<file path="src/rtl/decode_stage.sv">
// Registered instruction decoder: immediate, control bits, ALU select, register indices, illegal flag.
// Latency: 1 cycle from accepted instruction to out_valid; one bundle held in the output register.
// Backpressure: in_ready = !flush && (!out_valid || out_ready); the bundle holds stable while stalled.
//
// Ports:
//   clk, rstn                    clock, asynchronous active-low reset
//   in_valid/in_ready            instruction intake handshake (in_instr, in_pc)
//   flush                        drops the held bundle and blocks intake for this cycle
//   out_valid/out_ready          decoded bundle handshake (out_pc, out_imm, indices, controls, alu, illegal)
//   illegal_cnt                  saturating count of accepted illegal instructions
module decode_stage #(
  parameter int XLEN        = 32,
  parameter int IMM_SHIFTED = 0,
  parameter int CNT_W       = 16
) (
  input  logic             clk,
  input  logic             rstn,
  input  logic             in_valid,
  output logic             in_ready,
  input  logic [31:0]      in_instr,
  input  logic [XLEN-1:0]  in_pc,
  input  logic             flush,
  output logic             out_valid,
  input  logic             out_ready,
  output logic [XLEN-1:0]  out_pc,
  output logic [XLEN-1:0]  out_imm,
  output logic [4:0]       out_rd,
  output logic [4:0]       out_rs1,
  output logic [4:0]       out_rs2,
  output logic             out_reg_write,
  output logic             out_alu_src,
  output logic             out_mem_read,
  output logic             out_mem_write,
  output logic             out_mem_to_reg,
  output logic             out_branch,
  output logic             out_branch_ne,
  output logic             out_jal,
  output logic             out_jalr,
  output logic             out_lui,
  output logic             out_auipc,
  output logic [3:0]       out_alu_ctl,
  output logic             out_illegal,
  output logic [CNT_W-1:0] illegal_cnt
);

  localparam logic [6:0] OP_LOAD   = 7'b0000011;
  localparam logic [6:0] OP_STORE  = 7'b0100011;
  localparam logic [6:0] OP_REG    = 7'b0110011;
  localparam logic [6:0] OP_IMM    = 7'b0010011;
  localparam logic [6:0] OP_BRANCH = 7'b1100011;
  localparam logic [6:0] OP_JAL    = 7'b1101111;
  localparam logic [6:0] OP_JALR   = 7'b1100111;
  localparam logic [6:0] OP_LUI    = 7'b0110111;
  localparam logic [6:0] OP_AUIPC  = 7'b0010111;

  localparam logic [3:0] ALU_AND  = 4'd0;
  localparam logic [3:0] ALU_OR   = 4'd1;
  localparam logic [3:0] ALU_ADD  = 4'd2;
  localparam logic [3:0] ALU_XOR  = 4'd3;
  localparam logic [3:0] ALU_SUB  = 4'd6;
  localparam logic [3:0] ALU_SLT  = 4'd7;
  localparam logic [3:0] ALU_NONE = 4'd15;

  typedef struct packed {
    logic reg_write;
    logic alu_src;
    logic mem_read;
    logic mem_write;
    logic mem_to_reg;
    logic branch;
    logic branch_ne;
    logic jal;
    logic jalr;
    logic lui;
    logic auipc;
  } ctl_t;

  typedef struct packed {
    logic [XLEN-1:0] pc;
    logic [XLEN-1:0] imm;
    logic [4:0]      rd;
    logic [4:0]      rs1;
    logic [4:0]      rs2;
    ctl_t            ctl;
    logic [3:0]      alu;
    logic            illegal;
  } bundle_t;

  logic [6:0]      opcode;
  logic [2:0]      funct3;
  logic [6:0]      funct7;
  logic [XLEN-1:0] imm_i, imm_s, imm_b, imm_j, imm_u;
  logic [4:0]      f3_alu;   // {supported, alu select} for the shared R/I funct3 map
  bundle_t         dec;
  bundle_t         q;
  logic            load;

  assign opcode = in_instr[6:0];
  assign funct3 = in_instr[14:12];
  assign funct7 = in_instr[31:25];

  // Size casts of signed operands sign-extend to XLEN.
  assign imm_i = XLEN'($signed(in_instr[31:20]));
  assign imm_s = XLEN'($signed({in_instr[31:25], in_instr[11:7]}));
  assign imm_u = XLEN'($signed({in_instr[31:12], 12'b0}));

  // Halfword-scaled form drops the always-zero bit0, which equals an arithmetic shift right by one.
  generate
    if (IMM_SHIFTED != 0) begin : g_imm_half
      assign imm_b = XLEN'($signed({in_instr[31], in_instr[7], in_instr[30:25], in_instr[11:8]}));
      assign imm_j = XLEN'($signed({in_instr[31], in_instr[19:12], in_instr[20], in_instr[30:21]}));
    end else begin : g_imm_byte
      assign imm_b = XLEN'($signed({in_instr[31], in_instr[7], in_instr[30:25], in_instr[11:8], 1'b0}));
      assign imm_j = XLEN'($signed({in_instr[31], in_instr[19:12], in_instr[20], in_instr[30:21], 1'b0}));
    end
  endgenerate

  always_comb begin
    f3_alu = {1'b0, ALU_NONE};
    case (funct3)
      3'b000:  f3_alu = {1'b1, ALU_ADD};
      3'b111:  f3_alu = {1'b1, ALU_AND};
      3'b110:  f3_alu = {1'b1, ALU_OR};
      3'b100:  f3_alu = {1'b1, ALU_XOR};
      3'b010:  f3_alu = {1'b1, ALU_SLT};
      default: f3_alu = {1'b0, ALU_NONE};
    endcase
  end

  always_comb begin
    dec         = '0;
    dec.pc      = in_pc;
    dec.rd      = in_instr[11:7];
    dec.rs1     = in_instr[19:15];
    dec.rs2     = in_instr[24:20];
    dec.alu     = ALU_NONE;
    case (opcode)
      OP_LOAD: begin
        if (funct3 == 3'b010) begin
          dec.ctl.reg_write  = 1'b1;
          dec.ctl.alu_src    = 1'b1;
          dec.ctl.mem_read   = 1'b1;
          dec.ctl.mem_to_reg = 1'b1;
          dec.alu            = ALU_ADD;
          dec.imm            = imm_i;
        end else dec.illegal = 1'b1;
      end
      OP_STORE: begin
        if (funct3 == 3'b010) begin
          dec.ctl.alu_src   = 1'b1;
          dec.ctl.mem_write = 1'b1;
          dec.alu           = ALU_ADD;
          dec.imm           = imm_s;
        end else dec.illegal = 1'b1;
      end
      OP_REG: begin
        dec.ctl.reg_write = 1'b1;
        if (funct7 == 7'b0000000 && f3_alu[4]) dec.alu = f3_alu[3:0];
        else if (funct7 == 7'b0100000 && funct3 == 3'b000) dec.alu = ALU_SUB;
        else dec.illegal = 1'b1;
      end
      OP_IMM: begin
        if (f3_alu[4]) begin
          dec.ctl.reg_write = 1'b1;
          dec.ctl.alu_src   = 1'b1;
          dec.alu           = f3_alu[3:0];
          dec.imm           = imm_i;
        end else dec.illegal = 1'b1;
      end
      OP_BRANCH: begin
        if (funct3[2:1] == 2'b00) begin
          dec.ctl.branch    = 1'b1;
          dec.ctl.branch_ne = funct3[0];
          dec.alu           = ALU_SUB;
          dec.imm           = imm_b;
        end else dec.illegal = 1'b1;
      end
      OP_JAL: begin
        dec.ctl.reg_write = 1'b1;
        dec.ctl.jal       = 1'b1;
        dec.imm           = imm_j;
      end
      OP_JALR: begin
        if (funct3 == 3'b000) begin
          dec.ctl.reg_write = 1'b1;
          dec.ctl.alu_src   = 1'b1;
          dec.ctl.jalr      = 1'b1;
          dec.alu           = ALU_ADD;
          dec.imm           = imm_i;
        end else dec.illegal = 1'b1;
      end
      OP_LUI: begin
        dec.ctl.reg_write = 1'b1;
        dec.ctl.lui       = 1'b1;
        dec.imm           = imm_u;
      end
      OP_AUIPC: begin
        dec.ctl.reg_write = 1'b1;
        dec.ctl.auipc     = 1'b1;
        dec.alu           = ALU_ADD;
        dec.imm           = imm_u;
      end
      default: dec.illegal = 1'b1;
    endcase
    // Illegal bundles carry no side effects downstream.
    if (dec.illegal) begin
      dec.ctl = '0;
      dec.alu = ALU_NONE;
      dec.imm = '0;
    end
  end

  assign in_ready = !flush && (!out_valid || out_ready);
  assign load     = in_valid && in_ready;

  always_ff @(posedge clk or negedge rstn) begin
    if (!rstn) begin
      out_valid   <= 1'b0;
      q           <= '0;
      illegal_cnt <= '0;
    end else if (flush) begin
      out_valid <= 1'b0;
    end else if (load) begin
      out_valid <= 1'b1;
      q         <= dec;
      if (dec.illegal && illegal_cnt != {CNT_W{1'b1}})
        illegal_cnt <= illegal_cnt + CNT_W'(1);
    end else if (out_ready) begin
      out_valid <= 1'b0;
    end
  end

  assign out_pc         = q.pc;
  assign out_imm        = q.imm;
  assign out_rd         = q.rd;
  assign out_rs1        = q.rs1;
  assign out_rs2        = q.rs2;
  assign out_reg_write  = q.ctl.reg_write;
  assign out_alu_src    = q.ctl.alu_src;
  assign out_mem_read   = q.ctl.mem_read;
  assign out_mem_write  = q.ctl.mem_write;
  assign out_mem_to_reg = q.ctl.mem_to_reg;
  assign out_branch     = q.ctl.branch;
  assign out_branch_ne  = q.ctl.branch_ne;
  assign out_jal        = q.ctl.jal;
  assign out_jalr       = q.ctl.jalr;
  assign out_lui        = q.ctl.lui;
  assign out_auipc      = q.ctl.auipc;
  assign out_alu_ctl    = q.alu;
  assign out_illegal    = q.illegal;

endmodule

</file>
<file path="config.mk">
export PLATFORM = ihp-sg13g2
export DESIGN_NAME = decode_stage
export DESIGN_NICKNAME = d
export VERILOG_FILES = /design/src/rtl/decode_stage.sv
export SDC_FILE = /design/constraint.sdc
export NUM_CORES = 1
export LEC_CHECK = 0
export BUFFER_PORTS_ARGS = -buffer_cell sg13g2_buf_2
export CORE_ASPECT_RATIO = 0.75
export CORE_MARGIN = 18
export CORE_UTILIZATION = 52
export CTS_BUF_LIST = sg13g2_buf_8
export DETAILED_ROUTE_END_ITERATION = 10
export PLACE_DENSITY_LB_ADDON = 0.05
export SKIP_CTS_REPAIR_TIMING = 1
export SLEW_MARGIN = 20
export SYNTH_ARGS = -nofsm -noshare
export SYNTH_HDL_FRONTEND = slang
export SYNTH_SLANG_ARGS = --single-unit
</file>
<file path="constraint.sdc">
create_clock -name clk -period 1.8 [get_ports clk]
set_input_delay 0.18 -clock clk [delete_from_list [all_inputs] [get_ports clk]]
set_output_delay 0.18 -clock clk [all_outputs]
set_load 0.01 [all_outputs]
</file>
## After elaboration in Yosys (flattened, before gate mapping)

Index checks and enable logic that the tools add are counted.
W data, S select, Z words.

- Bits in latches: 0
- Memory bits (read-only): 0
- Bits in writable memories: 0
- Memories kept: 0
- Word-level logic and storage cells: 97
- Register bits after elaboration: 112

- Multiply operators: 0
- Bitwise operators: 1
- Eq/ne operators: 15
- Shift operators: 0
- Magnitude comparators: 0
- Reduce and logical (&&, ||, !) cells: 18
- Div/mod/pow operators: 0
- $add $sub $neg: 1
- Multiplexer cells: 42

Operator list:

| operator | count |
|---|---|
| $pmux W32 S7 | 1 |
| $mux W32 | 6 |
| $eq A7 B6 Y1 const B | 4 |
| $pmux W5 S5 | 1 |
| $mux W4 | 6 |
| $pmux W4 S6 | 1 |
| $eq A7 B7 Y1 const B | 3 |
| $mux W1 | 18 |
| $add A16 B1 Y16 const B | 1 |
| $ne A16 B16 Y1 const B | 1 |
| $mux W15 | 1 |
| $eq A7 B5 Y1 const B | 2 |
| $eq A3 B3 Y1 const B | 3 |
| $mux W2 | 4 |
| $pmux W1 S4 | 2 |
| $eq A7 B2 Y1 const B | 1 |
| $logic_not A7 Y1 | 1 |
| $pmux W1 S6 | 1 |
| $logic_and A1 B1 Y1 | 5 |
| $reduce_or A2 Y1 | 2 |
| $reduce_or A4 Y1 | 1 |
| $eq A3 B2 Y1 const B | 1 |
| $logic_not A3 Y1 | 1 |
| $mux W3 | 1 |
| other kinds (8) | 9 |

## Longest topological paths before layout

Gate-level depths: netlist (run 1).

- Word-level depth: 7
- Gate-level depth with buffers: 11
- Mapped depth without buffers: 7

## Worst setup path after synthesis (run 1)

Ideal clock, no wire load.

- Path type: reg2reg
- From: reg illegal_cnt[0]
- To: reg illegal_cnt[2]
- Path buffers: 4
- Arrival time: 1.401 ns
- Period minus slack after synthesis: 1.527 ns
- Setup slack: 0.273 ns
- Stages on the path, launching flop included: 12
- Path through: dfrbpq_1 > and4_1 > and3_1 > buf_2 > and4_1 > buf_2 > and4_1 > a221oi_1 > buf_4 > buf_16 > nand3_1 > xnor2_1

- Longest elaborated chain between the ends: 3
- Elaborated cells between the ends (all ways): 4
- Those cells by class: 1 x add/sub; 1 x eq/ne; 2 x reduce/logical

Ends and longest elaborated chain:

| item | line | source |
|---|---|---|
| from (decl) | 43 | `output logic [CNT_W-1:0] illegal_cnt` |
| from (signal assigned) | 227 | `illegal_cnt <= illegal_cnt + CNT_W'(1);` |
| branches (longest 3 deep; another with $add A16 B1 Y16) | -- |  |

Several ways; the timed one is not identified.
A chain may end at the register's enable or synchronous reset.

## Worst setup path in the final report (run 1)

- From: reg illegal_cnt[0]
- To: reg illegal_cnt[11]

Same word-level chain as after synthesis.

==> results of run 1 <==
[cell families (layout without fill, tap and decap cells)]
group	count (synthesis)	count (layout)
XOR/XNOR	13	13
flip-flops	111	111
AND/OR/NAND/NOR	148	148
buffers and inverters	51	283
AO/OA/AOI/OAI	75	75
multiplexers	46	46
[power by group]
group	internal, mW	switching [mW]	total (mW)
Combinational	0.311	0.294	0.605
Sequential	3.62	0.101	3.72
Clock	0.690	0.565	1.26
Total	4.62	0.959	5.58
[final timing paths]
path / startpoint / endpoint / slack (ns) / depth (start not counted)
setup / recovery: illegal_cnt[0]$_DFFE_PN0P_ / illegal_cnt[11]$_DFFE_PN0P_ / 0.1 / 9
hold / removal: flush / out_valid$_DFFE_PN0P_ / 0.07 / 2
setup reg to reg: illegal_cnt[0]$_DFFE_PN0P_ / illegal_cnt[11]$_DFFE_PN0P_ / 0.1 / 9
hold reg to reg: out_imm[8]$_DFFE_PN0P_ / out_imm[8]$_DFFE_PN0P_ / 0.28 / 2
max in group asynchronous: rstn / out_imm[15]$_DFFE_PN0P_ / 1.06 / 3
min in group asynchronous: rstn / illegal_cnt[8]$_DFFE_PN0P_ / 0.19 / 1
[final cells by class]
class | count | area [um2] | area share [%]
inverter | 22 | 120 | 1.07
multi-input combinational | 282 | 3080 | 27.6
sequential | 111 | 5440 | 48.7
clock inverter | 1 | 5.44 | 0.0488
clock buffer | 17 | 401 | 3.59
timing repair buffer | 243 | 2120 | 19.0
[flip-flops by register name, summed over array words and instances, names as in the netlist, 4 cells and up]
name         flops
illegal_cnt     16
out_alu_ctl      4
out_imm         32
out_pc          32
out_rd           5
out_rs1          5
out_rs2          5
[stage by stage]
| stage | worst slack, ns | std cells | hold slack (ns) | utilization, % | setup TNS [ns] |
|---|---|---|---|---|---|
| after floorplan | 0.273 | 444 | 0.236 | - | 0 |
| after global placement | -0.0201 | 655 | 0.272 | 64.9 | -0.0201 |
| after detailed placement | -0.0348 | 655 | 0.276 | 64.9 | -0.0348 |
| after CTS | 0.0571 | 673 | 0.0621 | 67.4 | 0 |
| after global routing | -0.0327 | 676 | 0.0486 | 67.5 | -0.0428 |
| final | 0.0969 | 676 | 0.0748 | 67.5 | 0 |
[critical path, cell delays in order (launching register included)]
cell	delay, ns
sg13g2_dfrbpq_1	0.23
sg13g2_and4_1	0.20
sg13g2_and3_1	0.19
sg13g2_and4_2	0.24
sg13g2_and4_1	0.19
sg13g2_a221oi_1	0.18
sg13g2_buf_1	0.12
sg13g2_buf_1	0.07
sg13g2_nand3_1	0.05
sg13g2_xnor2_1	0.09
[synth_stat cells]
library cell	n	area [um2]
sg13g2_nor4_1	5	54.4
sg13g2_inv_1	22	120
sg13g2_buf_16	1	45.4
sg13g2_nor2_1	15	109
sg13g2_xor2_1	1	14.5
sg13g2_dfrbpq_1	111	5440
sg13g2_nand3_1	28	254
sg13g2_buf_4	5	72.6
sg13g2_and3_1	1	12.7
sg13g2_mux2_1	46	835
sg13g2_nand2_2	1	10.9
sg13g2_a221oi_1	3	43.5
sg13g2_a22oi_1	22	239
sg13g2_buf_8	1	23.6
sg13g2_nor2_2	1	10.9
sg13g2_nand3b_1	2	25.4
sg13g2_a21o_1	9	114
sg13g2_o21ai_1	30	272
sg13g2_nor3_1	4	36.3
sg13g2_and4_1	4	58.1
sg13g2_nor2b_2	2	25.4
sg13g2_buf_1	18	131
sg13g2_buf_2	4	36.3
sg13g2_nand4_1	7	76.2
sg13g2_or3_1	1	12.7
sg13g2_and2_1	12	109
sg13g2_xnor2_1	12	174
sg13g2_nand2b_1	7	63.5
sg13g2_a21oi_1	11	99.8
sg13g2_nand2_1	57	414
sg13g2_or2_1	1	9.07
[metal layers]
layer   global-route usage, %  routed length [um]  vias up
Metal5                      0                   0        -
Metal4                      0                 233        0
Metal3                   16.5                9770       47
Metal2                   21.9                9890     1927
Metal1                      -                   -     2098
==> Flow_metrics.wiki, run 1 <==
{| class="wikitable"
! Metric !! Value
|-
| Total CTS buffers || 17
|-
| Die Outline Area || 28000 um2
|-
| Count of unique library cells instantiated by Yosys || 31
|-
| Synth Register Bits || about 110
|-
| Later-pin clock latency in the skew report || about 0.23 ns
|-
| Effective utilization at floorplan || a little over half
|-
| Wire length of the first global-routing pass || 30100 um
|-
| H-tree levels || 4
|-
| Multiplexer fraction of the synthesized cell area || under 10%
|-
| Share of synthesized cell area in and, or, nand and nor gates || about 14%
|-
| Ports || roughly 180
|-
| Initial antenna violation count || 0
|-
| Share of layout cells above drive strength 1 || 31.5%
|-
| GRT Util Overall || under 10%
|-
| Total design power || 5.58 mW
|-
| Area growth, synth to finish || 24.8%
|-
| Maximum clock frequency || 0.587 GHz
|-
| Post-route standard cell area excluding fillers || 11200 um2
|-
| Total number of nets in the final design || 746
|-
| Type of the worst setup path || register to register
|-
| TritonCTS clock tree || built
|-
| Tmin final || between 1.5 and 2 ns
|-
| Synth Area per Inst || approximately 20 um2
|-
| Result of the run || complete, but fails checks
|-
| XOR/XNOR Fraction of Synth Area || 2.11%
|-
| Worst Setup Start Kind || register
|-
| Power per unit of standard cell area || 500 nW/um2
|-
| Detailed-route via count || slightly above 4000
|-
| Crit-path max FO || 6
|-
| Clk Tree Root Cell || sg13g2_buf_8
|-
| Pins over their fanout limit || 1
|-
| Buffer depth of the longest clock path || 2
|-
| Mean routed wirelength per cell || just under 30 um
|-
| Fill cell total of the finished layout || around 800
|-
| Most used cells in the layout excluding fill and tap cells || sg13g2_buf_2 (189), sg13g2_dfrbpq_1 (111), sg13g2_nand2_1 (57)
|-
| Drt pass-1 iters || 4
|-
| Port Buffers || between 150 and 200
|-
| Num Clock Sinks || 111
|-
| Class of the most critical hold timing path || input pin to register
|-
| Number of remaining DRC errors || 0
|-
| CTS clk-pin slew, worst paths || approximately 0.03 ns
|-
| Estimated wirelength of the detail-placed design || approximately 16000 um
|-
| Dominant combinational cell family by area after synthesis || simple AND/OR/NAND/NOR gates
|-
| Floorplan Core Area || roughly 17000 um2
|-
| Number of pins exceeding their max-slew limit in the final report || 0
|-
| Synthesized instance count || between 400 and 500
|-
| Least-Margin Pin Slew || about 0.40 ns
|-
| Max-Slew Margin vs Limit || between 80 and 90%
|-
| Area after detailed placement || between 10000 and 15000 um2
|-
| Total wire length || 19900 um
|-
| Type of element capturing the critical path || register
|-
| Worst Skew || about 0.0032 ns
|-
| Endpoint arrival time on the critical path || 1.81 ns
|-
| Chip height || 150 um
|-
| Pin count of the biggest net entering global routing || 17
|-
| Maxcap violations || 0
|-
| Synthesis Warnings || 1
|-
| Placer congestion estimate || ~0.54
|-
| First DRT Iteration DRCs || 204
|-
| Final Hold Violating Endpoints || 0
|-
| GR Overflow Total || 0
|-
| Synthesized netlist net count || 513
|-
| Worst voltage drop across the vdd grid || between 0.01 and 0.015 V
|-
| Final number of setup-violating endpoints || 0
|-
| Post-route ant nets || 0
|-
| Cell area after synthesis || a little under 9000 um2
|-
| Most common library cell in the layout ignoring fill and taps || sg13g2_buf_2
|-
| Vias per inst || approximately 6
|-
| Register area share after synthesis || 60.8%
|-
| Required time of the critical path || 1.90 ns
|-
| Standard-cell row count || 29
|-
| Width of the die || ~190 um
|-
| Static power due to leakage || 408 nW
|-
| Tapcells inserted || 0
|-
| Share of the synthesized area in compound gates (AO/OA/AOI/OAI) || under 10%
|-
| Tcrit/Tclk final || 94.6%
|-
| Count of antenna diodes in the layout || 0
|-
| Violations in the final reports || fanout limit
|-
| Vias in the first global route || 4362
|}
Note: power is estimated with default switching activity, not from simulation.
==> run 2, diff against run 1 <==
--- a/config.mk
+++ b/config.mk
@@ -6,11 +6,14 @@
 export NUM_CORES = 1
 export LEC_CHECK = 0
 export BUFFER_PORTS_ARGS = -buffer_cell sg13g2_buf_2
+export CELL_PAD_IN_SITES_DETAIL_PLACEMENT = 1
+export CELL_PAD_IN_SITES_GLOBAL_PLACEMENT = 1
 export CORE_ASPECT_RATIO = 0.75
 export CORE_MARGIN = 18
-export CORE_UTILIZATION = 52
+export CORE_UTILIZATION = 42
 export CTS_BUF_LIST = sg13g2_buf_8
 export DETAILED_ROUTE_END_ITERATION = 10
+export HOLD_SLACK_MARGIN = 0.08
 export PLACE_DENSITY_LB_ADDON = 0.05
 export SKIP_CTS_REPAIR_TIMING = 1
 export SLEW_MARGIN = 20
==> constraint.sdc (replaced) <==
create_clock -name clk -period 1.67 [get_ports clk]
set_input_delay 0.167 -clock clk [delete_from_list [all_inputs] [get_ports clk]]
set_output_delay 0.167 -clock clk [all_outputs]
set_load 0.01 [all_outputs]
==> run 2 against run 1 <==
- the flow still finishes with violations (fanout limit)
- sequential share of layout area fell by 0.32 points
- worst hold slack improved by 0.030 ns
- clock skew hardly changed
- combinational power is 12% higher
- final cell count up 1.3%
- critical endpoint is now illegal_cnt[3]$_DFFE_PN0P_
- largest cell class unchanged
==> Flow_metrics.wiki, run 2 (synthesis results as in run 1) <==
{| class="wikitable"
! Metric !! Value
|-
| Result of the run || complete, but fails checks (unchanged)
|-
| Violations in the final reports || fanout limit (unchanged)
|-
| Initial antenna violation count || 0 (unchanged)
|-
| Most used cells in the layout excluding fill and tap cells || sg13g2_buf_2 (189), sg13g2_dfrbpq_1 (111), sg13g2_buf_1 (61) (was sg13g2_buf_2 (189), sg13g2_dfrbpq_1 (111), sg13g2_nand2_1 (57))
|-
| Vias in the first global route || 4550 (was 4362)
|-
| Tmin final || 1.51 ns (was 1.70 ns)
|-
| Post-route standard cell area excluding fillers || 11200 um2 (about the same)
|-
| Number of remaining DRC errors || 0 (unchanged)
|-
| Share of layout cells above drive strength 1 || 30.8% (was 31.5%)
|-
| Type of the worst setup path || register to register (unchanged)
|-
| Detailed-route via count || 3998 (was 4072)
|-
| Count of antenna diodes in the layout || 0 (unchanged)
|-
| GRT Util Overall || 8.81% (was 9.45%)
|-
| Required time of the critical path || 1.77 ns (was 1.90 ns)
|-
| Drt pass-1 iters || 4 (unchanged)
|-
| Crit-path max FO || 8 (was 6)
|-
| Fill cell total of the finished layout || 1393 (was 801)
|-
| Total CTS buffers || 17 (unchanged)
|-
| Pins over their fanout limit || 1 (unchanged)
|-
| Setup tns final || 0 ns (unchanged)
|-
| Num Clock Sinks || 111 (unchanged)
|-
| Most common library cell in the layout ignoring fill and taps || sg13g2_buf_2 (unchanged)
|-
| Floorplan Core Area || 21000 um2 (was 16500 um2)
|-
| Class of the most critical hold timing path || input pin to register (unchanged)
|-
| Total design power || 6.05 mW (was 5.58 mW)
|-
| Later-pin clock latency in the skew report || 0.23 ns (about the same)
|-
| Setup Slack @ Placement || -0.0499 ns (was -0.0348 ns)
|-
| Area occupied by multi-input gates || 3070 um2 (was 3080 um2)
|-
| H-tree levels || 4 (unchanged)
|-
| Buf+Inv Stages, Crit Path || 1 (was 2)
|-
| Delay of the slowest critical-path stage || 0.24 ns (about the same)
|-
| Gate family responsible for the most delay along the worst path || simple AND/OR/NAND/NOR gates (unchanged)
|-
| Chip height || 162 um (was 150 um)
|-
| Area growth, synth to finish || 25.7% (was 24.8%)
|-
| Post-route ant nets || 0 (unchanged)
|-
| Worst Skew || 0.00360 ns (was 0.00324 ns)
|-
| First DRT Iteration DRCs || 172 (was 204)
|-
| Endpoint arrival time on the critical path || 1.61 ns (was 1.81 ns)
|-
| Effective utilization at floorplan || 42.7% (was 54.1%)
|-
| Total number of nets in the final design || 755 (was 746)
|-
| Vias per inst || 5.84 (was 6.02)
|-
| Filler-free cell count of the finished design || 685 (was 676)
|-
| Worst voltage drop across the vdd grid || 0.00795 V (was 0.0119 V)
|-
| Cell seen most often among critical-path stages || sg13g2_and4_1
|-
| Total wire length || 21800 um (was 19900 um)
|-
| Maxcap violations || 0 (unchanged)
|-
| Tcrit/Tclk final || 90.5% (was 94.6%)
|-
| Standard-cell row count || 33 (was 29)
|-
| Clk Tree Root Cell || sg13g2_buf_8 (unchanged)
|-
| CTS clk-pin slew, worst paths || 0.03 ns (about the same)
|-
| Estimated wirelength of the detail-placed design || 18000 um (was 16300 um)
|-
| Pin count of the biggest net entering global routing || 17 (unchanged)
|-
| Max-Slew Margin vs Limit || 88.7% (was 84.0%)
|-
| Area taken by flip-flops and latches || 5440 um2 (unchanged)
|-
| Width of the die || 204 um (was 187 um)
|-
| Wire length of the first global-routing pass || 32700 um (was 30100 um)
|-
| Worst path cell trace || and4_1 -> and3_1 -> and4_1 -> and4_1 -> a221oi_1 -> buf_2 -> nand4_1 -> xnor2_1 (was and4_1 -> and3_1 -> and4_2 -> and4_1 -> a221oi_1 -> buf_1 -> buf_1 -> nand3_1 -> xnor2_1)
|-
| Number of pins exceeding their max-slew limit in the final report || 0 (unchanged)
|-
| Die Outline Area || 33200 um2 (was 28000 um2)
|-
| Type of element capturing the critical path || register (unchanged)
|-
| Least-Margin Pin Slew || 0.283 ns (was 0.401 ns)
|-
| Worst hold-check slack || 0.105 ns (was 0.0748 ns)
|-
| Power per unit of standard cell area || 539 nW/um2 (was 500 nW/um2)
|-
| Final core occ || 53.6% (was 67.5%)
|-
| Buffer depth of the longest clock path || 2 (unchanged)
|-
| Static power due to leakage || 613 nW (was 408 nW)
|-
| Worst Setup Start Kind || register (unchanged)
|-
| Ports || 182 (unchanged)
|-
| Maximum clock frequency || 0.662 GHz (was 0.587 GHz)
|-
| DP Cell Count || 664 (was 655)
|-
| Tapcells inserted || 0 (unchanged)
|-
| Area after detailed placement || 10800 um2 (was 10700 um2)
|-
| GR Overflow Total || 0 (unchanged)
|-
| Final Hold Violating Endpoints || 0 (unchanged)
|-
| Port Buffers || 181 (unchanged)
|-
| Crit path max-delay cell type || sg13g2_dfrbpq_1 (was sg13g2_and4_2)
|-
| Final number of setup-violating endpoints || 0 (unchanged)
|-
| Mean routed wirelength per cell || 31.8 um (was 29.4 um)
|-
| TritonCTS clock tree || built (unchanged)
|-
| Unrepaired setup endpoints after global routing || no
|-
| Placer congestion estimate || 0.535 (was 0.541)
|-
| Worst setup margin || 0.159 ns (was 0.0969 ns)
|}
==> run 2: cell type report <==
cell class | instances | area share [%]
flip-flops and latches | 111 | 48.4
multi-input cells | 282 | 27.4
repair buffers | 252 | 19.6
clock buffers | 17 | 3.57
inverters | 22 | 1.07
clock inverters | 1 | 0.0484
==> run 2: worst reg2reg max path, stage delays in order, from the launching register on <==
cell             delay [ns]
sg13g2_dfrbpq_1        0.24
sg13g2_and4_1          0.19
sg13g2_and3_1          0.14
sg13g2_and4_1          0.19
sg13g2_and4_1          0.18
sg13g2_a221oi_1        0.11
sg13g2_buf_2           0.16
sg13g2_nand4_1         0.08
sg13g2_xnor2_1         0.10
==> run 2: per-layer routing <==
metal   up-vias  part of all wire, %  global-route usage [%]  wire [um]
Metal1     2107                    -                       -          -
Metal2     1865                   51                    20.2      11000
Metal3       23                   49                    15.5      10600
Metal4        3                 0.79                       0        172
Metal5        -                0.037                       0          8
==> run 2: path summary, 6_finish.rpt <==
| kind | start | end | slack (ns) | cells after the start |
|---|---|---|---|---|
| worst max-delay path | illegal_cnt[2]$_DFFE_PN0P_ | illegal_cnt[3]$_DFFE_PN0P_ | 0.16 | 8 |
| worst min-delay path | in_valid | out_valid$_DFFE_PN0P_ | 0.10 | 3 |
| worst max register to register | illegal_cnt[2]$_DFFE_PN0P_ | illegal_cnt[3]$_DFFE_PN0P_ | 0.16 | 8 |
| worst min register to register | out_mem_write$_DFFE_PN0P_ | out_mem_write$_DFFE_PN0P_ | 0.28 | 2 |
| max in group asynchronous | rstn | out_pc[16]$_DFFE_PN0P_ | 1.00 | 3 |
| min in group asynchronous | rstn | out_pc[25]$_DFFE_PN0P_ | 0.33 | 2 |
==> run 2: power by group <==
part / total, mW / switching [mW] / internal [mW]
Clock: 1.37 / 0.622 / 0.745
Combinational: 0.675 / 0.334 / 0.342
Sequential: 4.01 / 0.106 / 3.90
==> run 3, diff against run 2 <==
--- a/config.mk
+++ b/config.mk
@@ -13,6 +13,7 @@
 export CORE_UTILIZATION = 42
 export CTS_BUF_LIST = sg13g2_buf_8
 export DETAILED_ROUTE_END_ITERATION = 10
+export GPL_TIMING_DRIVEN = 0
 export HOLD_SLACK_MARGIN = 0.08
 export PLACE_DENSITY_LB_ADDON = 0.05
 export SKIP_CTS_REPAIR_TIMING = 1
@@ -20,3 +21,4 @@
 export SYNTH_ARGS = -nofsm -noshare
 export SYNTH_HDL_FRONTEND = slang
 export SYNTH_SLANG_ARGS = --single-unit
+export TNS_END_PERCENT = 20
==> run 3 against run 2 <==
- the flow still finishes with violations (fanout limit)
- die area is the same
- setup slack worse by 0.094 ns
- power increased by 1.0%
- via count rose by 2.3%
- count of clock-buffer cells in the layout unchanged
- first-iteration DRC count increased by 16%
- utilization grew 0.76 points
- global-route usage up 0.42 points
- register-to-register slack got worse by 0.09 ns
- critical path depth increased by 6
- clock skew is 0.00087 ns lower
- sequential share of layout area is 0.61 points lower
- critical path type is now input pin to register
- largest cell class unchanged
- largest power group unchanged
==> Flow_metrics.wiki, run 3 (synthesis results as in run 1) <==
{| class="wikitable"
! Metric !! Value
|-
| Floorplan Core Area || 21000 um2 (unchanged)
|-
| Area occupied by multi-input gates || 3100 um2 (was 3070 um2)
|-
| Worst setup margin || 0.0651 ns (was 0.159 ns)
|-
| Final number of setup-violating endpoints || 0 (unchanged)
|-
| Share of layout cells above drive strength 1 || 31.8% (was 30.8%)
|-
| TritonCTS clock tree || built (unchanged)
|-
| Power per unit of standard cell area || 536 nW/um2 (was 539 nW/um2)
|-
| Worst voltage drop across the vdd grid || 0.00441 V (was 0.00795 V)
|-
| Filler-free cell count of the finished design || 691 (was 685)
|-
| Most used cells in the layout excluding fill and tap cells || sg13g2_buf_2 (183), sg13g2_dfrbpq_1 (107), sg13g2_buf_1 (65) (was sg13g2_buf_2 (189), sg13g2_dfrbpq_1 (111), sg13g2_buf_1 (61))
|-
| Number of remaining DRC errors || 0 (unchanged)
|-
| R2r startpoint || illegal_cnt[1]$_DFFE_PN0P_ (was illegal_cnt[2]$_DFFE_PN0P_)
|-
| Violations in the final reports || fanout limit (unchanged)
|-
| Num Clock Sinks || 111 (unchanged)
|-
| DP Cell Count || 660 (was 664)
|-
| Total design power || 6.11 mW (was 6.05 mW)
|-
| Count of antenna diodes in the layout || 0 (unchanged)
|-
| Worst Setup Start Kind || input pin (was register)
|-
| Clk Tree Root Cell || sg13g2_buf_8 (unchanged)
|-
| Maxcap violations || 0 (unchanged)
|-
| Maximum clock frequency || 0.623 GHz (was 0.662 GHz)
|-
| H-tree levels || 4 (unchanged)
|-
| Placer congestion estimate || 0.528 (was 0.535)
|-
| Estimated wirelength of the detail-placed design || 18800 um (was 18000 um)
|-
| Sink of the worst hold path || out_valid$_DFFE_PN0P_ (unchanged)
|-
| Register-to-Register Setup Slack || 0.07 ns (was 0.16 ns)
|-
| HP Start || in_valid (unchanged)
|-
| Pins over their fanout limit || 1 (unchanged)
|-
| Wire length of the first global-routing pass || 33900 um (was 32700 um)
|-
| Result of the run || complete, but fails checks (unchanged)
|-
| Most common library cell in the layout ignoring fill and taps || sg13g2_buf_2 (unchanged)
|-
| Type of element capturing the critical path || register (unchanged)
|-
| Pin count of the biggest net entering global routing || 17 (unchanged)
|-
| Drt pass-1 iters || 4 (unchanged)
|-
| Vias in the first global route || 4552 (was 4550)
|-
| Class of the most critical hold timing path || input pin to register (unchanged)
|-
| Final core occ || 54.4% (was 53.6%)
|-
| Hold Path Cell Cnt || 3 (unchanged)
|-
| Detailed-route via count || 4090 (was 3998)
|-
| Worst Reg2Reg Path Length in Cells || 11 (was 8)
|-
| GR Overflow Total || 0 (unchanged)
|-
| Post-route ant nets || 0 (unchanged)
|-
| First DRT Iteration DRCs || 199 (was 172)
|-
| Crit-path max FO || 8 (unchanged)
|-
| Buffer depth of the longest clock path || 2 (unchanged)
|-
| Least-Margin Pin Slew || 0.286 ns (was 0.283 ns)
|-
| Static power due to leakage || 608 nW (was 613 nW)
|-
| Standard-cell row count || 33 (unchanged)
|-
| GRT Util Overall || 9.23% (was 8.81%)
|-
| Initial antenna violation count || 0 (unchanged)
|-
| Total wire length || 23200 um (was 21800 um)
|-
| Area taken by flip-flops and latches || 5450 um2 (was 5440 um2)
|-
| Port Buffers || 176 (was 181)
|-
| Mean routed wirelength per cell || 33.5 um (was 31.8 um)
|-
| Width of the die || 204 um (unchanged)
|-
| Required time of the critical path || 1.79 ns (was 1.77 ns)
|-
| Chip height || 162 um (unchanged)
|-
| Area after detailed placement || 10800 um2 (about the same)
|-
| Worst Skew || 0.00273 ns (was 0.00360 ns)
|-
| FF-to-FF End || illegal_cnt[6]$_DFFE_PN0P_ (was illegal_cnt[3]$_DFFE_PN0P_)
|-
| Tmin final || 1.60 ns (was 1.51 ns)
|-
| Tcrit/Tclk final || 96.1% (was 90.5%)
|-
| Vias per inst || 5.92 (was 5.84)
|-
| Die Outline Area || 33200 um2 (unchanged)
|-
| Total CTS buffers || 17 (unchanged)
|-
| Fill cell total of the finished layout || 1363 (was 1393)
|-
| Effective utilization at floorplan || 42.7% (unchanged)
|-
| Ports || 182 (unchanged)
|-
| Area growth, synth to finish || 27.5% (was 25.7%)
|-
| Post-route standard cell area excluding fillers || 11400 um2 (was 11200 um2)
|-
| Max-Slew Margin vs Limit || 88.6% (was 88.7%)
|-
| Type of the worst setup path || input pin to register (was register to register)
|-
| Final Hold Violating Endpoints || 0 (unchanged)
|-
| Later-pin clock latency in the skew report || 0.23 ns (about the same)
|-
| Endpoint arrival time on the critical path || 1.72 ns (was 1.61 ns)
|-
| CTS clk-pin slew, worst paths || 0.03 ns (about the same)
|-
| Total number of nets in the final design || 761 (was 755)
|-
| Number of pins exceeding their max-slew limit in the final report || 0 (unchanged)
|-
| Setup Slack @ Placement || -0.341 ns (was -0.0499 ns)
|-
| Tapcells inserted || 0 (unchanged)
|}
-- run 3: how the worst max path moves through the flow --
stage | from | end | slack [ns] | depth (start not counted)
detailed placement | in_instr[13] | illegal_cnt[6]$_DFFE_PN0P_ | -0.34 | 12
global placement | rstn | out_pc[0]$_DFFE_PN0P_ | -0.13 | 1
CTS | illegal_cnt[0]$_DFFE_PN0P_ | illegal_cnt[11]$_DFFE_PN0P_ | -0.16 | 12
floorplan | illegal_cnt[0]$_DFFE_PN0P_ | illegal_cnt[2]$_DFFE_PN0P_ | 0.14 | 11
finish | in_instr[2] | illegal_cnt[11]$_DFFE_PN0P_ | 0.07 | 14
global route | illegal_cnt[0]$_DFFE_PN0P_ | illegal_cnt[1]$_DFFE_PN0P_ | -0.02 | 11
-- run 3: metrics by stage --
| step | hold WS (ns) | setup TNS (ns) |
|---|---|---|
| floorplan | 0.223 | 0 |
| global placement | 0.272 | -10.50 |
| detailed placement | 0.279 | -3.99 |
| CTS | 0.0428 | -1.22 |
| global route | 0.0918 | -0.0894 |
| finish | 0.113 | 0 |
-- run 3: layout make-up --
class                           count  area share (%)
Sequential cell                   111            47.8
Clock buffer                       17            3.52
Timing Repair Buffer              230            17.7
Buffer                             28            2.75
Multi-Input combinational cell    282            27.2
Clock inverter                      1          0.0478
Inverter                           22            1.05
-- run 3: metal layers --
| layer | GRT usage [%] | wire length [um] | vias to the layer above |
|---|---|---|---|
| Metal4 | 0 | 175 | 0 |
| Metal1 | - | - | 2126 |
| Metal2 | 21.2 | 11600 | 1937 |
| Metal3 | 16.3 | 11400 | 27 |
| Metal5 | 0 | 0 | - |
-- run 3: report_power, final --
part	internal, mW	switching (mW)
sequential	3.91	0.108
clock	0.745	0.631
combinational	0.368	0.349
total	5.02	1.09
-- run 3: critical path: stages --
cell and delay, ns:
sg13g2_buf_4 0.06, sg13g2_buf_1 0.14, sg13g2_nor2_2 0.08, sg13g2_and4_1 0.18, sg13g2_buf_8 0.09, sg13g2_nor2b_2 0.11
sg13g2_a221oi_1 0.08, sg13g2_buf_2 0.11, sg13g2_a221oi_1 0.16, sg13g2_buf_4 0.14, sg13g2_buf_16 0.07, sg13g2_buf_4 0.11
sg13g2_nand3_1 0.10, sg13g2_xnor2_1 0.11
